==> src/rtl/frame_sequencer_pkg.sv <==
// frame_sequencer_pkg: shared state type and sizing constants for the frame sequencer
package frame_sequencer_pkg;
  typedef enum logic [1:0] {IDLE, RUN, FLUSH} state_t;
  localparam int PIXEL_SIZE = 24;
  localparam int DEF_FRAME_WIDTH = 640;
  localparam int DEF_FRAME_HEIGHT = 480;
  localparam int COORD_W = 16;
endpackage

==> src/rtl/frame_sequencer_raster_counter.sv <==
// raster_counter: x/y raster position with enable, clear and end-of-row/end-of-frame flags
module raster_counter
  import frame_sequencer_pkg::*;
#(
  parameter int WIDTH = DEF_FRAME_WIDTH,
  parameter int HEIGHT = DEF_FRAME_HEIGHT
) (
  input  logic               clk,
  input  logic               reset_n,
  input  logic               clear,
  input  logic               en,
  output logic [COORD_W-1:0] x,
  output logic [COORD_W-1:0] y,
  output logic               last_col,
  output logic               last_pixel
);
  logic [COORD_W-1:0] x_q, x_d, y_q, y_d;
  logic last_row;
  assign last_col = x_q == COORD_W'(WIDTH - 1);
  assign last_row = y_q == COORD_W'(HEIGHT - 1);
  assign last_pixel = last_col & last_row;
  assign x = x_q;
  assign y = y_q;
  always_comb begin
    x_d = clear ? '0 : !en ? x_q : last_col ? '0 : x_q + COORD_W'(1);
    y_d = clear ? '0 : !(en & last_col) ? y_q : last_row ? '0 : y_q + COORD_W'(1);
  end
  always_ff @(posedge clk or negedge reset_n) begin
    if (!reset_n) begin
      x_q <= '0;
      y_q <= '0;
    end else begin
      x_q <= x_d;
      y_q <= y_d;
    end
  end
endmodule

==> src/rtl/frame_sequencer.sv <==
// frame_sequencer: feeds the pixel pipeline from a valid/ready source, flushes after each frame, tags valid results.
// Define FRAME_SEQ_STATS_EN to add the frame_count/stall_count statistics outputs.
module frame_sequencer
  import frame_sequencer_pkg::*;
#(
  parameter int FRAME_WIDTH = DEF_FRAME_WIDTH,
  parameter int FRAME_HEIGHT = DEF_FRAME_HEIGHT,
  parameter int LATENCY = FRAME_WIDTH + 2,
  parameter int CNT_W = 20
) (
  input  logic                  clk,
  input  logic                  reset_n,
  input  logic                  s_valid,
  output logic                  s_ready,
  input  logic [PIXEL_SIZE-1:0] s_data,
  output logic                  pix_en,
  output logic                  pix_hsync,
  output logic                  pix_vsync,
  output logic [PIXEL_SIZE-1:0] pix_data,
  output logic                  out_valid,
  output logic [COORD_W-1:0]    out_x,
  output logic [COORD_W-1:0]    out_y,
  output logic                  frame_done,
  output logic                  busy
`ifdef FRAME_SEQ_STATS_EN
  ,
  output logic [15:0]           frame_count,
  output logic [31:0]           stall_count
`endif
);
  if (FRAME_WIDTH < 2 || FRAME_HEIGHT < 2 || FRAME_WIDTH > 2**COORD_W || FRAME_HEIGHT > 2**COORD_W ||
      LATENCY < 1 || CNT_W < 1 || CNT_W > 62 ||
      longint'(FRAME_WIDTH) * longint'(FRAME_HEIGHT) + longint'(LATENCY) >= (longint'(1) << CNT_W)) begin : g_bad_params
    $error("frame_sequencer: illegal FRAME_WIDTH/FRAME_HEIGHT/LATENCY/CNT_W");
  end
  state_t state_q, state_d;
  logic [CNT_W-1:0] flush_cnt_q, flush_cnt_d, fill_cnt_q, fill_cnt_d;
  logic [PIXEL_SIZE-1:0] pix_data_q, pix_data_d;
  logic pix_en_q, pix_en_d, pix_hsync_q, pix_hsync_d, pix_vsync_q, pix_vsync_d;
  logic frame_done_q, frame_done_d;
  logic hs, flush_last;
  logic in_last_col, in_last_pixel, out_last_pixel, unused_out_last_col;
  logic [COORD_W-1:0] unused_in_x, unused_in_y;
  raster_counter #(.WIDTH(FRAME_WIDTH), .HEIGHT(FRAME_HEIGHT)) u_in_pos (
    .clk(clk), .reset_n(reset_n), .clear(1'b0), .en(hs),
    .x(unused_in_x), .y(unused_in_y), .last_col(in_last_col), .last_pixel(in_last_pixel)
  );
  raster_counter #(.WIDTH(FRAME_WIDTH), .HEIGHT(FRAME_HEIGHT)) u_out_pos (
    .clk(clk), .reset_n(reset_n), .clear(frame_done_d), .en(out_valid),
    .x(out_x), .y(out_y), .last_col(unused_out_last_col), .last_pixel(out_last_pixel)
  );
  always_comb begin
    s_ready = reset_n & (state_q != FLUSH);
    hs = s_valid & s_ready;
    flush_last = (state_q == FLUSH) && (flush_cnt_q == CNT_W'(LATENCY - 1));
    state_d = state_q == FLUSH ? (flush_last ? IDLE : FLUSH) : hs ? (in_last_pixel ? FLUSH : RUN) : state_q;
    flush_cnt_d = (state_q == FLUSH && !flush_last) ? flush_cnt_q + CNT_W'(1) : '0;
    pix_en_d = hs | (state_q == FLUSH);
    pix_data_d = hs ? s_data : (state_q == FLUSH) ? '0 : pix_data_q;
    pix_hsync_d = hs & in_last_col & ~in_last_pixel;
    pix_vsync_d = hs & in_last_pixel;
    out_valid = pix_en_q & (fill_cnt_q >= CNT_W'(LATENCY));
    // the final flush cycle carries the frame's last result, so it also ends the frame
    frame_done_d = out_valid & out_last_pixel;
    fill_cnt_d = frame_done_d ? '0 : fill_cnt_q + CNT_W'(pix_en_q);
  end
  always_ff @(posedge clk or negedge reset_n) begin
    if (!reset_n) begin
      state_q <= IDLE;
      flush_cnt_q <= '0;
      fill_cnt_q <= '0;
      pix_en_q <= 1'b0;
      pix_hsync_q <= 1'b0;
      pix_vsync_q <= 1'b0;
      pix_data_q <= '0;
      frame_done_q <= 1'b0;
    end else begin
      state_q <= state_d;
      flush_cnt_q <= flush_cnt_d;
      fill_cnt_q <= fill_cnt_d;
      pix_en_q <= pix_en_d;
      pix_hsync_q <= pix_hsync_d;
      pix_vsync_q <= pix_vsync_d;
      pix_data_q <= pix_data_d;
      frame_done_q <= frame_done_d;
    end
  end
  assign pix_en = pix_en_q;
  assign pix_hsync = pix_hsync_q;
  assign pix_vsync = pix_vsync_q;
  assign pix_data = pix_data_q;
  assign frame_done = frame_done_q;
  assign busy = state_q != IDLE;
`ifdef FRAME_SEQ_STATS_EN
  logic [15:0] frame_count_q, frame_count_d;
  logic [31:0] stall_count_q, stall_count_d;
  always_comb begin
    frame_count_d = frame_count_q + 16'(frame_done_d);
    stall_count_d = stall_count_q + 32'(state_q == RUN && !s_valid && stall_count_q != '1);
  end
  always_ff @(posedge clk or negedge reset_n) begin
    if (!reset_n) begin
      frame_count_q <= '0;
      stall_count_q <= '0;
    end else begin
      frame_count_q <= frame_count_d;
      stall_count_q <= stall_count_d;
    end
  end
  assign frame_count = frame_count_q;
  assign stall_count = stall_count_q;
`endif
endmodule
==> config.mk <==
export PLATFORM = ihp-sg13g2
export DESIGN_NAME = frame_sequencer
export DESIGN_NICKNAME = d
export VERILOG_FILES = /design/src/rtl/frame_sequencer_pkg.sv /design/src/rtl/frame_sequencer_raster_counter.sv /design/src/rtl/frame_sequencer.sv
export SDC_FILE = /design/constraint.sdc
export NUM_CORES = 1
export LEC_CHECK = 0
export BUFFER_PORTS_ARGS = -buffer_cell sg13g2_buf_2
export CORE_UTILIZATION = 25
export CTS_BUF_LIST = sg13g2_buf_8
export DETAILED_ROUTE_END_ITERATION = 7
export SYNTH_ARGS = -nofsm -noshare
export SYNTH_HDL_FRONTEND = slang
export SYNTH_HIERARCHICAL = 1
export SYNTH_SLANG_ARGS = --single-unit
==> constraint.sdc <==
create_clock -name clk -period 4.55 [get_ports clk]
set_input_delay 0.91 -clock clk [delete_from_list [all_inputs] [get_ports clk]]
set_output_delay 0.91 -clock clk [all_outputs]
set_load 0.02 [all_outputs]
# After elaboration in Yosys (flattened, before gate mapping)
# Cells that the tools add are included.
[word_totals]
regBits = 134
input_bits = 27
output_inout_bits = 63
wordCells = 61
[op_classes]
n_addsub = 6
n_lt_le_gt_ge = 1
eq_ne = 7
n_mux = 16
bitwise = 12
reduce_logical = 7
[op_table]
columns = ["cell", "n"]
rows = [
  ["16-bit 2-to-1 mux", 8],
  ["16-bit by 1-bit adder with 16-bit output (second input constant)", 4],
  ["24-bit 2-to-1 mux", 2],
  ["20-bit 2-to-1 mux", 2],
  ["16-bit by 10-bit == test with 1-bit output (second input constant)", 2],
  ["16-bit by 9-bit == test with 1-bit output (second input constant)", 2],
  ["20-bit by 1-bit adder with 20-bit output", 1],
  ["20-bit by 1-bit adder with 20-bit output (second input constant)", 1],
  ["20-bit by 10-bit == test with 1-bit output (second input constant)", 1],
  ["20-bit by 10-bit >= comparator with 1-bit output (second input constant)", 1],
  ["1-bit bitwise AND", 10],
  ["2-bit 2-to-1 mux", 4],
  ["2-bit nonzero test", 4],
  ["2-bit == test (second input constant)", 1],
  ["1-bit logical AND", 2],
  ["2-bit inequality test (second input constant)", 1],
  ["1-bit logical NOT", 1],
  ["1-bit inverter", 1],
  ["1-bit OR", 1],
]

# Longest topological paths before layout
# Gate-level depths: netlist (run 1).
[logic_depth]
ltp_word = 5
ltp_mapped = 11
mapped_depth_nobuf = 8

# Modules after synthesis
# Netlist (run 1), hierarchy kept.
[modules_own_cells]
columns = ["module", "instances", "cells_each", "area_each_um2", "seq_area_each_um2"]
rows = [
  ["frame_sequencer", 1, 351, 6087.3, 3429.2],
  ["raster_counter", 2, 173, 2997.4, 1567.6],
]

# Worst setup path before layout (run 1)
# Ideal clock, no wire load.
[synth_path]
kind = "input to register"
start = "input port s_valid"
end = "register u_in_pos.y_q[15], in the netlist u_in_pos/y[15]"
setup_time_ps = 122
t_arrival_ps = 2170
t_required_ps = 4428
slack_ps = 2258
stages = 9
path_buffers = 2
cell_sequence = "nand3_1 -> buf_1 -> inv_1 -> nand4_1 -> buf_4 -> nor4_2 -> nand4_1 -> or3_1 -> a21oi_1"
[synth_via]
elab_chain_len = 2
[synth_lines]
columns = ["element", "line_no", "text"]
rows = [
  ["start: declaration", "frame_sequencer.sv:13", "input logic s_valid,"],
  ["1-bit bitwise AND", "frame_sequencer.sv:54", "hs = s_valid & s_ready;"],
  ["via hs", "frame_sequencer.sv:41", "logic hs, flush_last;"],
  ["1-bit bitwise AND", "frame_sequencer_raster_counter.sv:26", "y_d = clear ? '0 : !(en & last_col) ? y_q : last_row ? '0 : y_q + COORD_W'(1);"],
  ["end signal: assignment", "frame_sequencer_raster_counter.sv:34", "y_q <= y_d;"],
  ["end: declaration", "frame_sequencer_raster_counter.sv:17", "logic [COORD_W-1:0] x_q, x_d, y_q, y_d;"],
]
# The timed path passes the listed nets, and every way through them passes these cells.
# A chain may end at the register's enable or synchronous reset.

# Worst setup path after layout (run 1)
[layout_path]
start = "register fill_cnt_q[8]"
end = "register u_out_pos.y_q[15], in the netlist u_out_pos/y[15]"
[layout_via]
elab_chain_len = 4
elab_cells_between_ends = 6
cone_classes = "order compare (1); mux (1); bitwise (3); reduce/logical (1)"
[layout_lines]
columns = ["element", "line_no", "text"]
rows = [
  ["start: declaration", "frame_sequencer.sv:37", "logic [CNT_W-1:0] flush_cnt_q, flush_cnt_d, fill_cnt_q, fill_cnt_d;"],
  ["start signal: assignment", "frame_sequencer.sv:80", "fill_cnt_q <= fill_cnt_d;"],
  ["20-bit by 10-bit >= comparator with 1-bit output *", "frame_sequencer.sv:62", "out_valid = pix_en_q & (fill_cnt_q >= CNT_W'(LATENCY));"],
  ["1-bit bitwise AND *", "frame_sequencer.sv:62", ""],
  ["1-bit bitwise AND (on tied branches)", "frame_sequencer.sv:64, frame_sequencer_raster_counter.sv:26", ""],
  ["16-bit 2-to-1 mux or 2-bit nonzero test (tied branches)", "--", ""],
  ["end signal: assignment", "frame_sequencer_raster_counter.sv:34", ""],
  ["end: declaration", "frame_sequencer_raster_counter.sv:17", ""],
]
# Mark *: on every way between the ends. The rest lies on a longest branch, timed or not.

==> summary.md, run 1 <==
| Metric | Value |
|---|---|
| Result of the run | `finished with violations` |
| Failing checks | `fanout limit` |
| Top library cells by usage in the layout, fill and taps aside | `dfrbpq_1, buf_2, nor2_1` |
| R2r startpoint | `fill_cnt_q[8]` |
| Worst slew slack as a fraction of its limit | `between 70% and 80%` |
| Routed WL per cell | `about 25 microns` |
| Clk_skew | `0.00683 ns` |
| Endpoint of the lowest-slack register-to-register path | `u_out_pos/y[15]` |
| # hold bufs at CTS | `0` |
| TAP cells | `0` |
| Grt ovf | `0` |
| Pre-antenna DRT Iters | `5` |
| Capture endpoint of the worst hold path | `pix_data[7]` |
| Post-route setup TNS | `0 ns` |
| Clock insertion delay at the later pin of the skew report | `0.30 ns` |
| CP top delay family | `simple AND/OR/NAND/NOR gates` |
| Library cell with the largest summed area after synthesis | `dfrbpq_1` |
| Worst vdd rail ir drop | `4530 uV` |
| Iter 0 DRT Violations | `between 200 and 250` |
| Final std cells w/o fill | `approximately 870` |
| Drt total wl | `approximately 22000 microns` |
| Total CTS buffers | `49` |
| Arrival time of data at the critical path endpoint | `2.56 ns` |
| Switching component of the power | `0.413 mW` |
| Crit-path max FO | `8` |
| Global-route wire length before repair | `34900 microns` |
| Post-synthesis area per instance | `about 17 sq um` |
| Startpoint types | `register` |
| RSZ-0062 raised after global routing | `false` |
| Floorplan Core Area | `0.0473 sq mm` |
| Critical path type | `register to register` |
| Min Tclk post-route | `roughly 2.4 ns` |
| Fmax | `roughly 0.42 GHz` |
| Netlist area before placement | `~0.012 sq mm` |
| PwrDens | `approximately 200 mW/mm^2` |
| Comb pwr share | `1.3%` |
| Cell type of the slowest stage on the worst timing path | `nand4_1` |
| Leading cell type in the layout, fill and taps excluded | `dfrbpq_1` |
| Internal power | `2.39 mW` |
| Hold_sp | `pix_data[7]` |
| Detailed placer's ending HPWL | `16200 microns` |
| Worst Setup End Kind | `register` |
| Number of synthesized register bits | `134` |
| Flop pwr share | `56.7%` |
| Crit-path max cell delay | `0.54 ns` |
| Share of the yosys chip area belonging to registers | `between 50% and 60%` |
| TritonCTS clock tree | `built` |
| Synthesized instance count | `697` |
| Global placer's final weighted congestion | `0.445` |
| TritonCTS Sinks | `134` |
| Placement Rows | `57` |
| Required time of the worst setup path | `approximately 4.7 ns` |
| Area grow syn2layout | `17.3%` |
| Total global routing track utilization | `4.49%` |
| Pin slew with the least headroom to its limit | `0.569 ns` |
| Power share of the clock group | `42.1%` |
| Cell-by-cell trace of the critical path | `o21ai_1 > a21o_1 > a21oi_1 > nand4_1 > nor4_2 > buf_1 > nand4_1 > or3_1 > a21oi_1` |
| Post-cts gate resize count | `0` |
| Hold Path Stages | `2` |
| Die outline height | `between 200 and 300 microns` |
| Area share of the largest cell type after synthesis | `54.3%` |
| Number of warnings printed during yosys synthesis | `5` |
| Final setup fails | `0` |
| Final design instance area without fill | `approximately 0.014 sq mm` |
| Clock edge transition at the registers on the reported setup and hold paths | `roughly 0.030 ns` |
| Routed via count divided by cell count | `6.14` |
| Share of final-layout standard cells stronger than drive strength 1 | `16.6%` |
| Buffer cell driving the clock tree root | `buf_8` |
| Sw Ratio | `14.7%` |
| DR vias | `around 5300` |
| Max-fanout violation count | `1` |
| Pleak | `around 2100 nW` |
| Buffers plus inverters on the worst setup path | `1` |
| Post-layout util | `30.0%` |
| Starting Density | `25.6%` |
| Share of the clock period used by the worst path | `52.6%` |
| Initial antenna violation count | `0` |
| Number of buffers added on ports | `89` |
| Total Die Area | `0.0649 sq mm` |
| Max Buffers Root-to-Sink | `3` |
| Cell count along the critical path | `9` |
| Number of placed instances, taps included | `810` |
| Antenna viol nets, final | `0` |
| Endpoints failing hold | `0` |
| Top Ports | `90` |
| # Max-Cap Violations | `0` |
| Reg-to-reg slack, setup | `2.16 ns` |
| Number of antenna cells inserted | `0` |
| Top post-synthesis cells by area | `dfrbpq_1, xor2_1, nand3_1, nor2_1, xnor2_1` |
| Net count, final | `888` |
| DRC violation count after routing | `0` |
| Setup Fix Bufs, Post-CTS | `0` |
| Post-synthesis cell type count | `29` |
| Max Transition Viols Final | `0` |
| Vias in the first global route | `around 5500` |
| Cell Area, Placed | `0.0130 sq mm` |
| H-tree depth reported by CTS | `5` |
| Type of the tightest min-delay check | `register to register` |
| Die width | `255 microns` |
| Length in cells of the worst reg-to-reg path | `9` |
| Largest net degree at the start of global routing | `29` |
==> cell usage after synthesis <==
cell type,n
dfrbpq_1,134
nor2_1,83
nand3_1,68
inv_1,47
o21ai_1,47
xor2_1,45
xnor2_1,35
nand4_1,34
nand2_1,32
a21oi_1,30
nor4_1,20
and2_1,18
or3_1,18
buf_1,17
nor3_1,12
and3_1,8
buf_4,7
and4_1,6
nand2b_1,6
or4_1,6
buf_2,5
or2_1,5
nor4_2,4
a21o_1,2
nand3b_1,2
nor2b_1,2
or3_2,2
buf_8,1
tielo,1
==> power groups by stage <==
stage | clock (mW) | combinational [mW] | sequential [mW]
floorplan | 0 | 0.00764 | 1.60
CTS | 1.20 | 0.0359 | 1.59
finish | 1.18 | 0.0359 | 1.59
detailed placement | 0 | 0.0358 | 1.60
global placement | 0 | 0.0354 | 1.60
global route | 1.25 | 0.0405 | 1.59
==> area by class of cell <==
type,instances,area (sq um)
fill,3135,33100
sequential,134,6560
multi-input combinational,485,4960
timing repair buffer,142,1190
clock buffer,49,1160
inverter,47,256
clock inverter,6,32.7
tie,2,14.5
==> metal layers <==
layer | wire length [microns] | GRT usage [%]
Metal5 | 0 | 0
Metal4 | 258 | 0.0867
Metal3 | 8910 | 6.83
Metal2 | 12700 | 11.5
==> sequential cells by signal, indices dropped and copies added, names as in the netlist <==
signal	cells
frame_done	1
u_out_pos/y	16
state_q	2
u_out_pos/x	16
pix_vsync	1
u_in_pos/x	16
pix_data	24
pix_hsync	1
pix_en	1
fill_cnt_q	20
flush_cnt_q	20
u_in_pos/y	16
==> cell families after synthesis <==
kind of cell	Yosys count	synth area share, %
compound gates	79	5.99
xor+xnor	80	9.61
buf+inv	77	4.55
flops	134	54.3
other cells	1	0.0601
simple gates	326	25.5
==> metrics by stage <==
step	hold WS, ns	total power, mW	setup slack [ns]
2_1_floorplan	0.278	1.61	2.26
3_3_place_gp	0.276	1.64	2.01
3_5_place_dp	0.280	1.64	2.01
4_1_cts	0.287	2.82	2.15
5_1_grt	0.298	2.88	1.87
6_report	0.284	2.80	2.16
==> worst max path at each step <==
stage	slack [ns]	startpoint	end
floorplan	2.26	s_valid	u_in_pos/y[15]
global placement	2.01	s_valid	u_in_pos/y[15]
detailed placement	2.01	reset_n	u_in_pos/y[15]
CTS	2.15	fill_cnt_q[8]	u_out_pos/y[15]
global route	1.87	fill_cnt_q[8]	u_out_pos/y[15]
finish	2.16	fill_cnt_q[8]	u_out_pos/y[15]
==> tightest hold or removal path, delay by kind of cell (launching register included) <==
family             cells  cell delay, ns
DFF                    1            0.17
AOI/OAI and AO/OA      1            0.04
and+or+nand+nor        1            0.04
Power figures use the tool's default switching activity.
==> inputs of run 2 (changes only) <==
clock period = 2.1 ns   (was 4.55 ns; I/O delays follow)
==> run 2 against run 1 <==
Against the previous run:
- via count rose by 0.36%
- first-iteration DRC count fell by 0.89%
- non-clock buffer count rose by 8
- critical path depth did not move
- design area rose by 0.46%
- sequential power rose by 120%
- the flow still finishes with violations (fanout limit)
==> summary.md, run 2 (synthesis gave the netlist of run 1 again) <==
| Metric | Value |
|---|---|
| Result of the run | `finished with violations (unchanged)` |
| Failing checks | `fanout limit (unchanged)` |
| Drt total wl | `22100 microns (was 21800 microns)` |
| H-tree depth reported by CTS | `5 (unchanged)` |
| Capture endpoint of the worst hold path | `pix_data[11] (was pix_data[7])` |
| DRC violation count after routing | `0 (unchanged)` |
| DR vias | `5331 (was 5312)` |
| Vias in the first global route | `5307 (was 5483)` |
| Number of buffers added on ports | `89 (unchanged)` |
| Endpoints failing hold | `0 (unchanged)` |
| Routed WL per cell | `25.3 microns (was 25.2 microns)` |
| Metal4 wire length | `316 microns (was 258 microns)` |
| Final design instance area without fill | `0.0142 sq mm (about the same)` |
| Length in cells of the worst reg-to-reg path | `9 (unchanged)` |
| Pre-antenna DRT Iters | `4 (was 5)` |
| Final std cells w/o fill | `873 (was 865)` |
| Clk_skew | `0.00673 ns (was 0.00683 ns)` |
| TritonCTS clock tree | `built (unchanged)` |
| Setup Fix Bufs, Post-CTS | `0 (unchanged)` |
| Min Tclk post-route | `1.78 ns (was 2.39 ns)` |
| Antenna viol nets, final | `0 (unchanged)` |
| Leading cell type in the layout, fill and taps excluded | `dfrbpq_1 (unchanged)` |
| Iter 0 DRT Violations | `223 (was 225)` |
| Die outline height | `255 microns (unchanged)` |
| Die width | `255 microns (unchanged)` |
| Number of placed instances, taps included | `818 (was 810)` |
| Hold_sp | `pix_data[11] (was pix_data[7])` |
| Cell type of the slowest stage on the worst timing path | `dfrbpq_1 (was nand4_1)` |
| Crit-path max FO | `8 (unchanged)` |
| Total CTS buffers | `49 (unchanged)` |
| Endpoint of the lowest-slack register-to-register path | `u_out_pos/x[5] (was u_out_pos/y[15])` |
| Share of the clock period used by the worst path | `84.6% (was 52.6%)` |
| Global-route wire length before repair | `34700 microns (was 34900 microns)` |
| Total Die Area | `0.0649 sq mm (unchanged)` |
| Pleak | `2140 nW (about the same)` |
| Max-fanout violation count | `1 (unchanged)` |
| Max Buffers Root-to-Sink | `3 (unchanged)` |
| Final setup fails | `0 (unchanged)` |
| Placement Rows | `57 (unchanged)` |
| Pin slew with the least headroom to its limit | `0.459 ns (was 0.569 ns)` |
| Max Transition Viols Final | `0 (unchanged)` |
| Worst slack, placed | `0.268 ns (was 2.01 ns)` |
| Share of final-layout standard cells stronger than drive strength 1 | `17.0% (was 16.6%)` |
| # hold bufs at CTS | `0 (unchanged)` |
| Global placer's final weighted congestion | `0.446 (was 0.445)` |
| Reg-to-reg slack, setup | `0.32 ns (was 2.16 ns)` |
| RSZ-0062 raised after global routing | `false (unchanged)` |
| Total global routing track utilization | `4.51% (was 4.49%)` |
| Type of the tightest min-delay check | `register to register (unchanged)` |
| Largest net degree at the start of global routing | `29 (unchanged)` |
| Detailed placer's ending HPWL | `16700 microns (was 16200 microns)` |
| Worst slew slack as a fraction of its limit | `81.7% (was 77.3%)` |
| Highest Signal Layer | `Metal4 (unchanged)` |
| PwrDens | `425 mW/mm^2 (was 198 mW/mm^2)` |
| Fmax | `0.563 GHz (was 0.418 GHz)` |
| Floorplan Core Area | `0.0473 sq mm (unchanged)` |
| Net count, final | `896 (was 888)` |
| Critical path type | `register to register (unchanged)` |
| Routed Metal2 length | `12900 microns (was 12700 microns)` |
| Worst vdd rail ir drop | `3920 uV (was 4530 uV)` |
| Routed via count divided by cell count | `6.11 (was 6.14)` |
| Required time of the worst setup path | `2.28 ns (was 4.72 ns)` |
| Worst hold margin | `0.284 ns (about the same)` |
| TritonCTS Sinks | `134 (unchanged)` |
| Cell-by-cell trace of the critical path | `nand3_1 > or2_1 > or3_1 > nor4_1 > nand2_1 > a21oi_1 > buf_2 > buf_1 > nor2_1 (was o21ai_1 > a21o_1 > a21oi_1 > nand4_1 > nor4_2 > buf_1 > nand4_1 > or3_1 > a21oi_1)` |
| Starting Density | `25.6% (unchanged)` |
| Grt ovf | `0 (unchanged)` |
| Post-route setup TNS | `0 ns (unchanged)` |
| R2r startpoint | `u_out_pos/x[0] (was fill_cnt_q[8])` |
| Post-cts gate resize count | `0 (unchanged)` |
| TAP cells | `0 (unchanged)` |
| Final worst-path setup slack | `0.324 ns (was 2.16 ns)` |
| Initial antenna violation count | `0 (unchanged)` |
| Startpoint types | `register (unchanged)` |
| Area grow syn2layout | `17.9% (was 17.3%)` |
| Buffer cell driving the clock tree root | `buf_8 (unchanged)` |
| Crit-path max cell delay | `0.25 ns (was 0.54 ns)` |
| Cell Area, Placed | `0.0131 sq mm (was 0.0130 sq mm)` |
| # Max-Cap Violations | `0 (unchanged)` |
| Clock edge transition at the registers on the reported setup and hold paths | `0.02 ns (was 0.03 ns)` |
| Top library cells by usage in the layout, fill and taps aside | `dfrbpq_1, buf_2, nor2_1 (unchanged)` |
| Clock insertion delay at the later pin of the skew report | `0.30 ns (about the same)` |
| Max FFs per register | `24 (unchanged)` |
| Number of antenna cells inserted | `0 (unchanged)` |
| Top Ports | `90 (unchanged)` |
| Routed wire length on Metal3 | `8900 microns (was 8910 microns)` |
| Arrival time of data at the critical path endpoint | `1.95 ns (was 2.56 ns)` |
| Hold Path Stages | `2 (unchanged)` |
| Worst Setup End Kind | `register (unchanged)` |
-- run 2: cell count changes in the layout (fill, tap and decap cells not counted), sizes merged --
cell / change
buf: +8
-- run 2: area by class of cell --
class                   instances  area [sq um]
clock buffers                  49          1160
clock inverters                 6          32.7
fillers                      3098         33000
inverters                      47           256
multi-input cells             485          4960
flip-flops and latches        134          6560
tie cells                       2          14.5
repair buffers                150          1260
-- run 2: layer usage --
metal,vias up,global-route usage (%)
Metal1,2851,-
Metal2,2425,11.9
Metal3,55,6.69
Metal4,0,0
Metal5,-,0
-- run 2: worst max path at each step --
stage                     slack (ns)  cells past startpoint       startpoint         endpoint
after global routing            0.10                      9   u_out_pos/x[4]   u_out_pos/x[5]
after global placement          0.30                      6          reset_n      pix_data[7]
after floorplan                 0.23                      9    fill_cnt_q[8]  u_out_pos/y[15]
after CTS                       0.31                      9  u_out_pos/x[14]   u_out_pos/x[5]
after detailed placement        0.27                      9          reset_n    u_in_pos/y[4]
final                           0.32                      9   u_out_pos/x[0]   u_out_pos/x[5]
-- run 2: power breakdown --
part	switching (mW)	internal, mW	total, mW
logic	0.0554	0.0234	0.0788
clock network	0.823	1.71	2.54
registers	0.00145	3.44	3.44
total	0.879	5.17	6.05
-- run 2: worst max-delay path, delay by kind of cell (launching register included) --
| kind | cells | cell delay [ns] |
|---|---|---|
| simple gates | 6 | 0.81 |
| compound gates | 1 | 0.24 |
| flops | 1 | 0.25 |
| buf+inv | 2 | 0.36 |
-- run 2: stage by stage --
step           utilization (%)  power [mW]
2_1_floorplan                -        3.49
3_3_place_gp              27.6        3.55
3_5_place_dp              27.6        3.55
4_1_cts                   30.1        6.09
5_1_grt                   30.1        6.22
6_report                  30.1        6.05
